===== src/rtl/alu_8bit_pkg.sv =====
// Shared definitions for the 8-bit accumulator ALU: data width, opcodes and
// the registered result record.
package alu_8bit_pkg;

    localparam int DATA_W = 8;
    localparam int OP_W   = 3;

    typedef enum logic [OP_W-1:0] {
        OP_HLT = 3'b000,
        OP_SKZ = 3'b001,
        OP_ADD = 3'b010,
        OP_AND = 3'b011,
        OP_XOR = 3'b100,
        OP_LDA = 3'b101,
        OP_STO = 3'b110,
        OP_JMP = 3'b111
    } alu_op_e;

    // Result bits and zero flag live in one register so they can never disagree.
    typedef struct packed {
        logic              zero;
        logic [DATA_W-1:0] data;
    } alu_res_t;

    localparam alu_res_t RES_RST = '{zero: 1'b1, data: '0};

    function automatic logic is_zero(input logic [DATA_W-1:0] v);
        return ~|v;
    endfunction

endpackage


===== src/rtl/alu_8bit_if.sv =====
// Operand/opcode/result bundle between the ALU and its driver.
interface alu_8bit_if;
    import alu_8bit_pkg::*;

    logic [DATA_W-1:0] inA;
    logic [DATA_W-1:0] inB;
    logic [OP_W-1:0]   alu_op;
    logic [DATA_W-1:0] alu_out;
    logic              SKZ_cmp;

    modport master (output inA, output inB, output alu_op,
                    input  alu_out, input SKZ_cmp);
    modport slave  (input  inA, input inB, input alu_op,
                    output alu_out, output SKZ_cmp);
endinterface


===== src/rtl/alu_8bit_adder.sv =====
// Ripple-carry adder: a chain of full adders, one per bit.
module adder_8bit
    import alu_8bit_pkg::*;
(
    input  logic [DATA_W-1:0] a,
    input  logic [DATA_W-1:0] b,
    input  logic              cin,
    output logic [DATA_W-1:0] sum,
    output logic              cout
);
    logic [DATA_W:0] c;

    assign c[0] = cin;

    for (genvar i = 0; i < DATA_W; i++) begin : g_fa
        assign sum[i]  = a[i] ^ b[i] ^ c[i];
        assign c[i+1]  = (a[i] & b[i]) | (c[i] & (a[i] ^ b[i]));
    end

    assign cout = c[DATA_W];
endmodule


===== src/rtl/alu_8bit.sv =====
// 8-bit accumulator ALU: combinational opcode mux into a single registered
// result + zero-flag stage, one cycle latency.
module alu_8bit
    import alu_8bit_pkg::*;
(
    input  logic      clk,
    input  logic      rst_n,
    alu_8bit_if.slave bus
);
    logic [DATA_W-1:0] add_sum;
    logic              unused_cout;
    alu_res_t          res_d;
    alu_res_t          res_q;
    logic [DATA_W-1:0] nxt;

    // Carry out is dropped: ADD wraps modulo 256 with no overflow flag.
    adder_8bit u_add (
        .a    (bus.inA),
        .b    (bus.inB),
        .cin  (1'b0),
        .sum  (add_sum),
        .cout (unused_cout)
    );

    always_comb begin
        nxt = bus.inA;
        unique case (alu_op_e'(bus.alu_op))
            OP_ADD:  nxt = add_sum;
            OP_AND:  nxt = bus.inA & bus.inB;
            OP_XOR:  nxt = bus.inA ^ bus.inB;
            OP_LDA:  nxt = bus.inB;
            default: nxt = bus.inA;
        endcase
        res_d      = '{zero: is_zero(nxt), data: nxt};
    end

    always_ff @(posedge clk) begin
        if (!rst_n) res_q <= RES_RST;
        else        res_q <= res_d;
    end

    assign bus.alu_out = res_q.data;
    assign bus.SKZ_cmp = res_q.zero;
endmodule


===== src/flat_wrapper.sv =====
// flat-port wrapper written by rule: the top's interface ports become plain ports
module alu_8bit_flat import alu_8bit_pkg::*;
  (clk, rst_n, bus_inA, bus_inB, bus_alu_op, bus_alu_out, bus_SKZ_cmp);
  alu_8bit_if bus_i ();
  input  logic clk;
  input  logic rst_n;
  input wire logic [$bits(bus_i.inA)-1:0] bus_inA;
  input wire logic [$bits(bus_i.inB)-1:0] bus_inB;
  input wire logic [$bits(bus_i.alu_op)-1:0] bus_alu_op;
  output wire logic [$bits(bus_i.alu_out)-1:0] bus_alu_out;
  output wire logic [$bits(bus_i.SKZ_cmp)-1:0] bus_SKZ_cmp;
  assign bus_i.inA = bus_inA;
  assign bus_i.inB = bus_inB;
  assign bus_i.alu_op = bus_alu_op;
  assign bus_alu_out = bus_i.alu_out;
  assign bus_SKZ_cmp = bus_i.SKZ_cmp;
  alu_8bit u_core (.clk(clk), .rst_n(rst_n), .bus(bus_i));
endmodule

===== config.mk =====
export PLATFORM = asap7
export DESIGN_NAME = alu_8bit_flat
export DESIGN_NICKNAME = d
export VERILOG_FILES = /design/src/rtl/alu_8bit_pkg.sv /design/src/rtl/alu_8bit_if.sv /design/src/rtl/alu_8bit_adder.sv /design/src/rtl/alu_8bit.sv /design/src/flat_wrapper.sv
export SDC_FILE = /design/constraint.sdc
export NUM_CORES = 1
export LEC_CHECK = 0
export ABC_AREA = 1
export BUFFER_PORTS_ARGS = -buffer_cell BUFx2_ASAP7_75t_R
export CAP_MARGIN = 30
export CORE_UTILIZATION = 54
export CORNER = BC
export DETAILED_ROUTE_END_ITERATION = 10
export PLACE_DENSITY = 0.81
export SLEW_MARGIN = 20
export SYNTH_ARGS = -nofsm -noshare
export SYNTH_HDL_FRONTEND = slang
export SYNTH_SLANG_ARGS = --single-unit

===== constraint.sdc =====
# times in ps, capacitances in fF
create_clock -name clk -period 370 [get_ports clk]
set_input_delay 74 -clock clk [delete_from_list [all_inputs] [get_ports clk]]
set_output_delay 74 -clock clk [all_outputs]
set_load 2 [all_outputs]

## Word level (Yosys, flattened, before mapping)

Index checks and enable logic that the tools add are counted.

- Latch bits: 0
- Output and inout bits: 9
- ROM bits: 0
- RAM bits: 0
- Memories: 0
- Register bits after elaboration: 9

- Multipliers: 0
- Shifts and indexed selects: 0
- Bitwise logic cells: 36
- Reduce and logical (&&, ||, !) cells: 2
- Mux-type cells: 1
- Equal/unequal tests: 4
- Div/mod/pow operators: 0
- Add/sub/neg operators: 0
- Magnitude comparators: 0

Operator list:

| operator | count |
|---|---|
| $pmux 8 s4 | 1 |
| $xor 1x1->1 | 15 |
| $and 1x1->1 | 13 |
| $and 8x8->8 | 1 |
| $reduce_or 8->1 | 1 |
| $xor 8x8->8 | 1 |
| $eq 3x2->1 const B | 2 |
| $eq 3x3->1 const B | 2 |
| $or 1x1->1 | 6 |
| $logic_not 1->1 | 1 |

## Logic depth before layout (Yosys ltp)

Gate-level depths: netlist (run 1).

- Depth after elaboration: 17
- Mapped depth: 14

## Cells and area by module

Synthesis (run 1) repeated with hierarchy kept, for this count alone.

- Cells, all modules: 161
- Area, all modules: 18.167 µm²

Modules (own cells, without submodules):

| module | instances | cells an instance | area an instance (µm²) |
|---|---|---|---|
| alu_8bit | 1 | 137 | 15.367 |
| adder_8bit | 1 | 24 | 2.799 |

## Worst setup path after synthesis (run 1)

OpenSTA, ideal clock, no wires.

- Path type: input port to flip-flop
- Start point: input bus_inA[0]
- End point: register u_core.res_q, in the netlist u_core.bus.SKZ_cmp
- Buffers on the path: 0
- Stages on the path: 14
- Arrival time: 305.0 ps
- Path slack: 49.9 ps
- Data required time: 354.9 ps
- Path through: AND2x2 -> FAx1 -> FAx1 -> FAx1 -> FAx1 -> INVx1 -> FAx1 -> INVx1 -> FAx1 -> XNOR2x2 -> AND2x2 -> OAI21x1 -> NAND3x1 -> OAI21x1

- Word-level cells in the longest chain between the ends: 17
- Elaborated cells between the ends (all ways): 26

RTL lines:

| element | line | source |
|---|---|---|
| start: declaration | flat_wrapper.sv:7 | `input wire logic [$bits(bus_i.inA)-1:0] bus_inA;` |
| $and 1x1->1 (2 in series) | alu_8bit_adder.sv:17 | `assign c[i+1] = (a[i] & b[i]) \| (c[i] & (a[i] ^ b[i]));` |
| $or 1x1->1 | alu_8bit_adder.sv:17 |  |
| $and 1x1->1 | alu_8bit_adder.sv:17 |  |
| $or 1x1->1 | alu_8bit_adder.sv:17 |  |
| $and 1x1->1 | alu_8bit_adder.sv:17 |  |
| $or 1x1->1 | alu_8bit_adder.sv:17 |  |
| $and 1x1->1 | alu_8bit_adder.sv:17 |  |
| $or 1x1->1 | alu_8bit_adder.sv:17 |  |
| $and 1x1->1 | alu_8bit_adder.sv:17 |  |
| $or 1x1->1 | alu_8bit_adder.sv:17 |  |
| $and 1x1->1 | alu_8bit_adder.sv:17 |  |
| $or 1x1->1 | alu_8bit_adder.sv:17 |  |
| $xor 1x1->1 | alu_8bit_adder.sv:16 | `assign sum[i] = a[i] ^ b[i] ^ c[i];` |
| $pmux 8 s4 * | alu_8bit.sv:27 | `unique case (alu_op_e'(bus.alu_op))` |
| $reduce_or 8->1 * | alu_8bit_pkg.sv:28 | `return ~\|v;` |
| $logic_not 1->1 * | alu_8bit_pkg.sv:28 |  |
| end signal: assignment | alu_8bit.sv:39 | `else res_q <= res_d;` |
| end: declaration | alu_8bit.sv:13 | `alu_res_t res_q;` |

Every way passes the cells marked *; elsewhere a longest branch is shown, timed or not.
A chain may end at the register's enable or synchronous reset.

## Worst setup path in the final report (run 1)

- Start point: input bus_inB[0]
- End point: register u_core.res_q, in the netlist u_core.bus.SKZ_cmp

- Word-level cells in the longest chain between the ends: 17
- Elaborated cells between the ends (all ways): 26

RTL lines:

| element | line | source |
|---|---|---|
| start: declaration | flat_wrapper.sv:8 | `input wire logic [$bits(bus_i.inB)-1:0] bus_inB;` |
| $and 1x1->1 (2 in series) | alu_8bit_adder.sv:17 |  |
| $or 1x1->1 | alu_8bit_adder.sv:17 |  |
| $and 1x1->1 | alu_8bit_adder.sv:17 |  |
| $or 1x1->1 | alu_8bit_adder.sv:17 |  |
| $and 1x1->1 | alu_8bit_adder.sv:17 |  |
| $or 1x1->1 | alu_8bit_adder.sv:17 |  |
| $and 1x1->1 | alu_8bit_adder.sv:17 |  |
| $or 1x1->1 | alu_8bit_adder.sv:17 |  |
| $and 1x1->1 | alu_8bit_adder.sv:17 |  |
| $or 1x1->1 | alu_8bit_adder.sv:17 |  |
| $and 1x1->1 | alu_8bit_adder.sv:17 |  |
| $or 1x1->1 | alu_8bit_adder.sv:17 |  |
| $xor 1x1->1 | alu_8bit_adder.sv:16 |  |
| $pmux 8 s4 * | alu_8bit.sv:27 |  |
| $reduce_or 8->1 * | alu_8bit_pkg.sv:28 |  |
| $logic_not 1->1 * | alu_8bit_pkg.sv:28 |  |

Marks and branches as above.

==> results of run 1 <==
[cell type report]
| class | instances | area share (%) |
|---|---|---|
| multi-input cells | 95 | 60.1 |
| well taps | 38 | 5.76 |
| flip-flops and latches | 9 | 13.6 |
| repair buffers | 29 | 11.0 |
| clock buffers | 4 | 1.52 |
| inverters | 32 | 7.96 |
[worst max-delay path: stages]
cell	delay, ps
BUFx2	14
AND2x2	17
FAx1	17
FAx1	26
FAx1	25
FAx1	21
INVx1	13
FAx1	18
INVx1	13
FAx1	20
XNOR2x2	28
AND2x2	15
OAI21x1	13
NAND3x1	10
OAI21x1	9
[flip-flops by register name, indices dropped and copies added (netlist names)]
register and count:
u_core.bus.alu_out 8, u_core.bus.SKZ_cmp 1
[through the flow]
| step | util [%] | setup slack, ps |
|---|---|---|
| floorplan | - | 49.9 |
| global placement | 69.1 | 27.8 |
| detailed placement | 69.1 | 22.3 |
| CTS | 70.1 | 56.1 |
| global route | 70.1 | 46.3 |
| finish | 70.1 | 57.1 |
[cell usage in the layout, fill, tap and decap left out, types with 3 or more instances in the layout]
cell type	synthesis	layout
DFFHQNx1	9	9
AND2x2	9	9
INVx1	28	28
NOR3x1	3	3
NAND3x1	9	9
BUFx2	0	33
XOR2x2	3	3
INVx3	3	3
OAI21x1	3	3
NAND2x1	14	14
FAx1	6	6
XNOR2x2	6	6
NOR2x1	28	28
[power breakdown]
group	total [mW]	internal, mW	switching, mW
combinational	0.0669	0.0290	0.0378
sequential	0.0417	0.0408	0.000901
clock	0.0260	0.0143	0.0117
[per-layer routing]
layer | global-route usage, % | share of wire (%) | up-vias
M1 | - | - | 456
M5 | 2.66 | 5.8 | 0
M4 | 1.81 | 9.5 | 18
M7 | 0 | 0 | -
M3 | 12.9 | 52 | 61
M2 | 11.1 | 32 | 562
M6 | 0 | 0 | 0
[how the worst max path moves through the flow]
stage	from	slack (ps)	cells after the start	end
3_3_place_gp	bus_inB[0]	28	15	u_core.bus.SKZ_cmp
6_report	bus_inB[0]	57	15	u_core.bus.SKZ_cmp
2_1_floorplan	bus_inA[0]	50	14	u_core.bus.SKZ_cmp
3_5_place_dp	bus_inB[0]	22	15	u_core.bus.SKZ_cmp
5_1_grt	bus_inB[0]	46	15	u_core.bus.SKZ_cmp
4_1_cts	bus_inB[0]	56	15	u_core.bus.SKZ_cmp
[logic make-up after synthesis]
family                   Yosys count
AND/OR/NAND/NOR                   70
buffers and inverters             33
AO/OA/AOI/OAI                     10
XOR/XNOR                           9
flip-flops                         9
adder cells (fa/ha/maj)            6
==> flow_summary.json, run 1 <==
{
  "synthCells": 137,
  "hold_path_end": "u_core.bus.SKZ_cmp",
  "p_per_area_mw_per_mm2": 7000,
  "die_y_um": 7.42,
  "netlist_top_cells_count": "INVx1 (28), NOR2x1 (28), NAND2x1 (14)",
  "wl_um": 242,
  "placed_cell_area_um2": 18.9,
  "yosys-top-cells-area": "DFFHQNx1 (17%), NOR2x1 (15%), NAND3x1 (9.1%), FAx1 (7.7%), INVx1 (7.7%)",
  "layout.nets": 197,
  "vdd_drop_max_mv": 3.42,
  "synth_fa_ha_area_share_pct": 7.72,
  "port_buffers": 29,
  "ctsResizeCount": 0,
  "rsz0062_at_grt": "no",
  "dr_wl_m3_um": 126,
  "core_um2": 27.4,
  "h-tree-depth": 1,
  "syn_to_final_growth_pct": 21.2,
  "synth_xor_area_share_pct": 9.10,
  "yosys.area_share.simple_pct": 48.7,
  "grt_max_degree": 8,
  "grt_pass1_vias": 1198,
  "final_area_um2": 19.2,
  "detail_route.wl_per_cell_um": 1.17,
  "antennaDiodeCount": 0,
  "status": "complete, no violations",
  "setup_viol_count_final": 0,
  "m2_length_um": 77,
  "grt_pass1_wl_um": 440,
  "crit_path_start_kind": "input port",
  "worstMarginPinSlew_ps": 40.0,
  "cts_max_path_buffers": 2,
  "min_path_type": "input port to flop",
  "die_area_um2": 55.0,
  "holdPathStages": 2,
  "critPathKind": "input port to flop",
  "critical_path.max_fanout": 3,
  "slew_violations": 0,
  "synth_seq_cells": 9,
  "num_vias": 1097,
  "holdWs_ps": 55.3,
  "total_power_mw": 0.135,
  "synthArstFlopShare_pct": 0,
  "die-width_um": 7.42,
  "finalNonFillerCells": 207,
  "cts_setup_buffers": 0,
  "clkTransAtPathRegs_ps": 12,
  "viasPerCell": 5.30,
  "ios": 30,
  "cts_buffers": 3,
  "yosysSeqAreaShare_pct": 16.5,
  "grt_overflow": 0,
  "min_from": "rst_n",
  "synth_top_area_share_pct": 16.5,
  "hold_buffers": 0,
  "ant_nets": 0,
  "synth_compound_area_share_pct": 7.35,
  "row_count": 19,
  "fillers": 171,
  "regArea_um2": 2.62,
  "crit_arrival_ps": 332,
  "drive_above_1_share_pct": 36.1,
  "power.leakage_nw": 11.7,
  "fin_crit_ps": 313,
  "cp.required_ps": 389,
  "first_iter_violations": 1,
  "placed_cells_incl_taps": 203,
  "max_slew_margin_pct": 87.5,
  "crit_path_end_kind": "flop",
  "synth_nets": 164,
  "hpwl_um": 229,
  "initial_core_util_pct": 57.8,
  "ys_types": 24,
  "cts_tree": "done",
  "ys_warn_count": 1,
  "cts.sinks": 9,
  "route.m4.wl_um": 23,
  "finalCritPeriodShare_pct": 84.6,
  "place.gp.congestion": 0.458,
  "multi_input_area_um2": 11.6,
  "syn_area_um2": 15.9,
  "setup_tns_ps": 0,
  "hold_viol": 0,
  "syn_area_per_cell_um2": 0.116,
  "fmax_mhz": 3200,
  "grt.total_usage_pct": 5.89,
  "drc": 0,
  "dr.pass1.iters": 2,
  "synth_top_cell_by_area": "DFFHQNx1",
  "cts_root_buffer": "BUFx2",
  "cap_violations": 0,
  "synth_ff_type": "DFFHQNx1",
  "synth_comb_area_leader": "simple AND/OR/NAND/NOR gates"
}
No activity file was read; power rests on OpenSTA's default activity.
==> inputs of run 2 (changes only) <==
clock period = 305 ps   (was 370 ps; I/O delays follow)
==> flow_summary.json, run 2 (synthesized netlist as in run 1, its figures left out) <==
{
  "status": "complete, no violations",
  "p_per_area_mw_per_mm2": 8450,
  "ios": 30,
  "grt_pass1_vias": 1197,
  "setup_viol_count_final": 0,
  "min_path_type": "input port to flop",
  "h-tree-depth": 1,
  "cts.sinks": 9,
  "finalCritPeriodShare_pct": 95.7,
  "final_common_cell": "BUFx2",
  "grt_overflow": 0,
  "fmax_mhz": 3420,
  "startpoint": "bus_inB[0]",
  "cts_max_path_buffers": 2,
  "grt_pass1_wl_um": 482,
  "die-width_um": 7.42,
  "die_area_um2": 55.0,
  "grt_max_degree": 8,
  "holdWs_ps": 42.2,
  "total_power_mw": 0.167,
  "worstMarginPinSlew_ps": 41.3,
  "place.gp.congestion": 0.472,
  "layout_common_cells": "BUFx2 (33), INVx1 (28), NOR2x1 (28), NAND2x1 (14)",
  "die_y_um": 7.42,
  "critPathKind": "input port to flop",
  "cp.required_ps": 324,
  "antennaDiodeCount": 0,
  "cts_buffers": 3,
  "drc": 0,
  "num_vias": 1110,
  "first_iter_violations": 12,
  "hold_path_end": "u_core.bus.SKZ_cmp",
  "dr.pass1.iters": 2,
  "min_from": "rst_n",
  "fin_util_pct": 72.0,
  "syn_to_final_growth_pct": 24.5,
  "wl_um": 254,
  "crit_path_end_kind": "flop",
  "rsz0062_at_grt": "no",
  "power.leakage_nw": 12.1,
  "placed_cells_incl_taps": 209,
  "fin_crit_ps": 292,
  "initial_core_util_pct": 57.8,
  "row_count": 19,
  "layout.nets": 203,
  "hpwl_um": 236,
  "fillers": 149,
  "ctsResizeCount": 0,
  "cts_tree": "done",
  "drive_above_1_share_pct": 38.3,
  "cap_violations": 0,
  "max_slew_margin_pct": 87.1,
  "largest_register_ffs": 8,
  "cts_setup_buffers": 0,
  "finalNonFillerCells": 213,
  "crit_arrival_ps": 311,
  "holdPathStages": 2,
  "cts_root_buffer": "BUFx2",
  "hold_buffers": 0,
  "viasPerCell": 5.21,
  "vdd_drop_max_mv": 4.32,
  "core_um2": 27.4,
  "detail_route.wl_per_cell_um": 1.19,
  "critical_path.max_fanout": 2,
  "clkTransAtPathRegs_ps": 12,
  "slew_violations": 0,
  "ant_nets": 0,
  "grt.total_usage_pct": 6.50,
  "crit_path_start_kind": "input port",
  "hold_viol": 0,
  "port_buffers": 29
}
-- run 2: worst max-delay path: stages --
cell and delay (ps):
BUFx2 11, AND2x2 16, FAx1 17, FAx1 27, FAx1 22, FAx1 21, INVx1 12, FAx1 17
INVx1 12, FAx1 19, XNOR2x2 28, AND2x2 15, OAI21x1 12, NAND3x1 10, OAI21x1 9
-- run 2: worst max-delay path by stage --
stage / depth (start not counted) / end / slack (ps)
2_1_floorplan: 14 / u_core.bus.SKZ_cmp / -2
3_3_place_gp: 15 / u_core.bus.SKZ_cmp / -19
3_5_place_dp: 15 / u_core.bus.SKZ_cmp / -24
4_1_cts: 15 / u_core.bus.SKZ_cmp / 10
5_1_grt: 15 / u_core.bus.SKZ_cmp / 1
6_report: 15 / u_core.bus.SKZ_cmp / 13
-- run 2: power by group --
| part | internal (mW) | switching (mW) | total [mW] |
|---|---|---|---|
| Combinational | 0.0377 | 0.0467 | 0.0844 |
| Sequential | 0.0495 | 0.00112 | 0.0506 |
| Clock | 0.0173 | 0.0146 | 0.0319 |
-- run 2: area by class of cell --
| class | count | area [um^2] | share of cell area (%) |
|---|---|---|---|
| Timing Repair Buffer | 35 | 2.64 | 13.4 |
| Tap cell | 38 | 1.11 | 5.61 |
| Clock buffer | 4 | 0.292 | 1.48 |
| Sequential cell | 9 | 2.62 | 13.3 |
| Inverter | 32 | 1.53 | 7.75 |
| Multi-Input combinational cell | 95 | 11.6 | 58.5 |
-- run 2: per-layer routing --
metal,track usage [%],wire length (um),up-vias
M5,2.73,13,0
M2,12.1,77,578
M3,14.4,140,49
M1,-,-,467
M6,0,0,0
M4,2.10,22,16
M7,0,0,-
-- run 2: metrics by stage --
stage / area, um^2 / TNS (ps) / worst slack, ps
2_1_floorplan: 15.9 / -1.65 / -1.65
3_3_place_gp: 19.5 / -39.6 / -19.1
3_5_place_dp: 19.5 / -53.8 / -24.1
4_1_cts: 19.8 / 0 / 10.4
5_1_grt: 19.8 / 0 / 1.27
6_report: 19.8 / 0 / 13.0
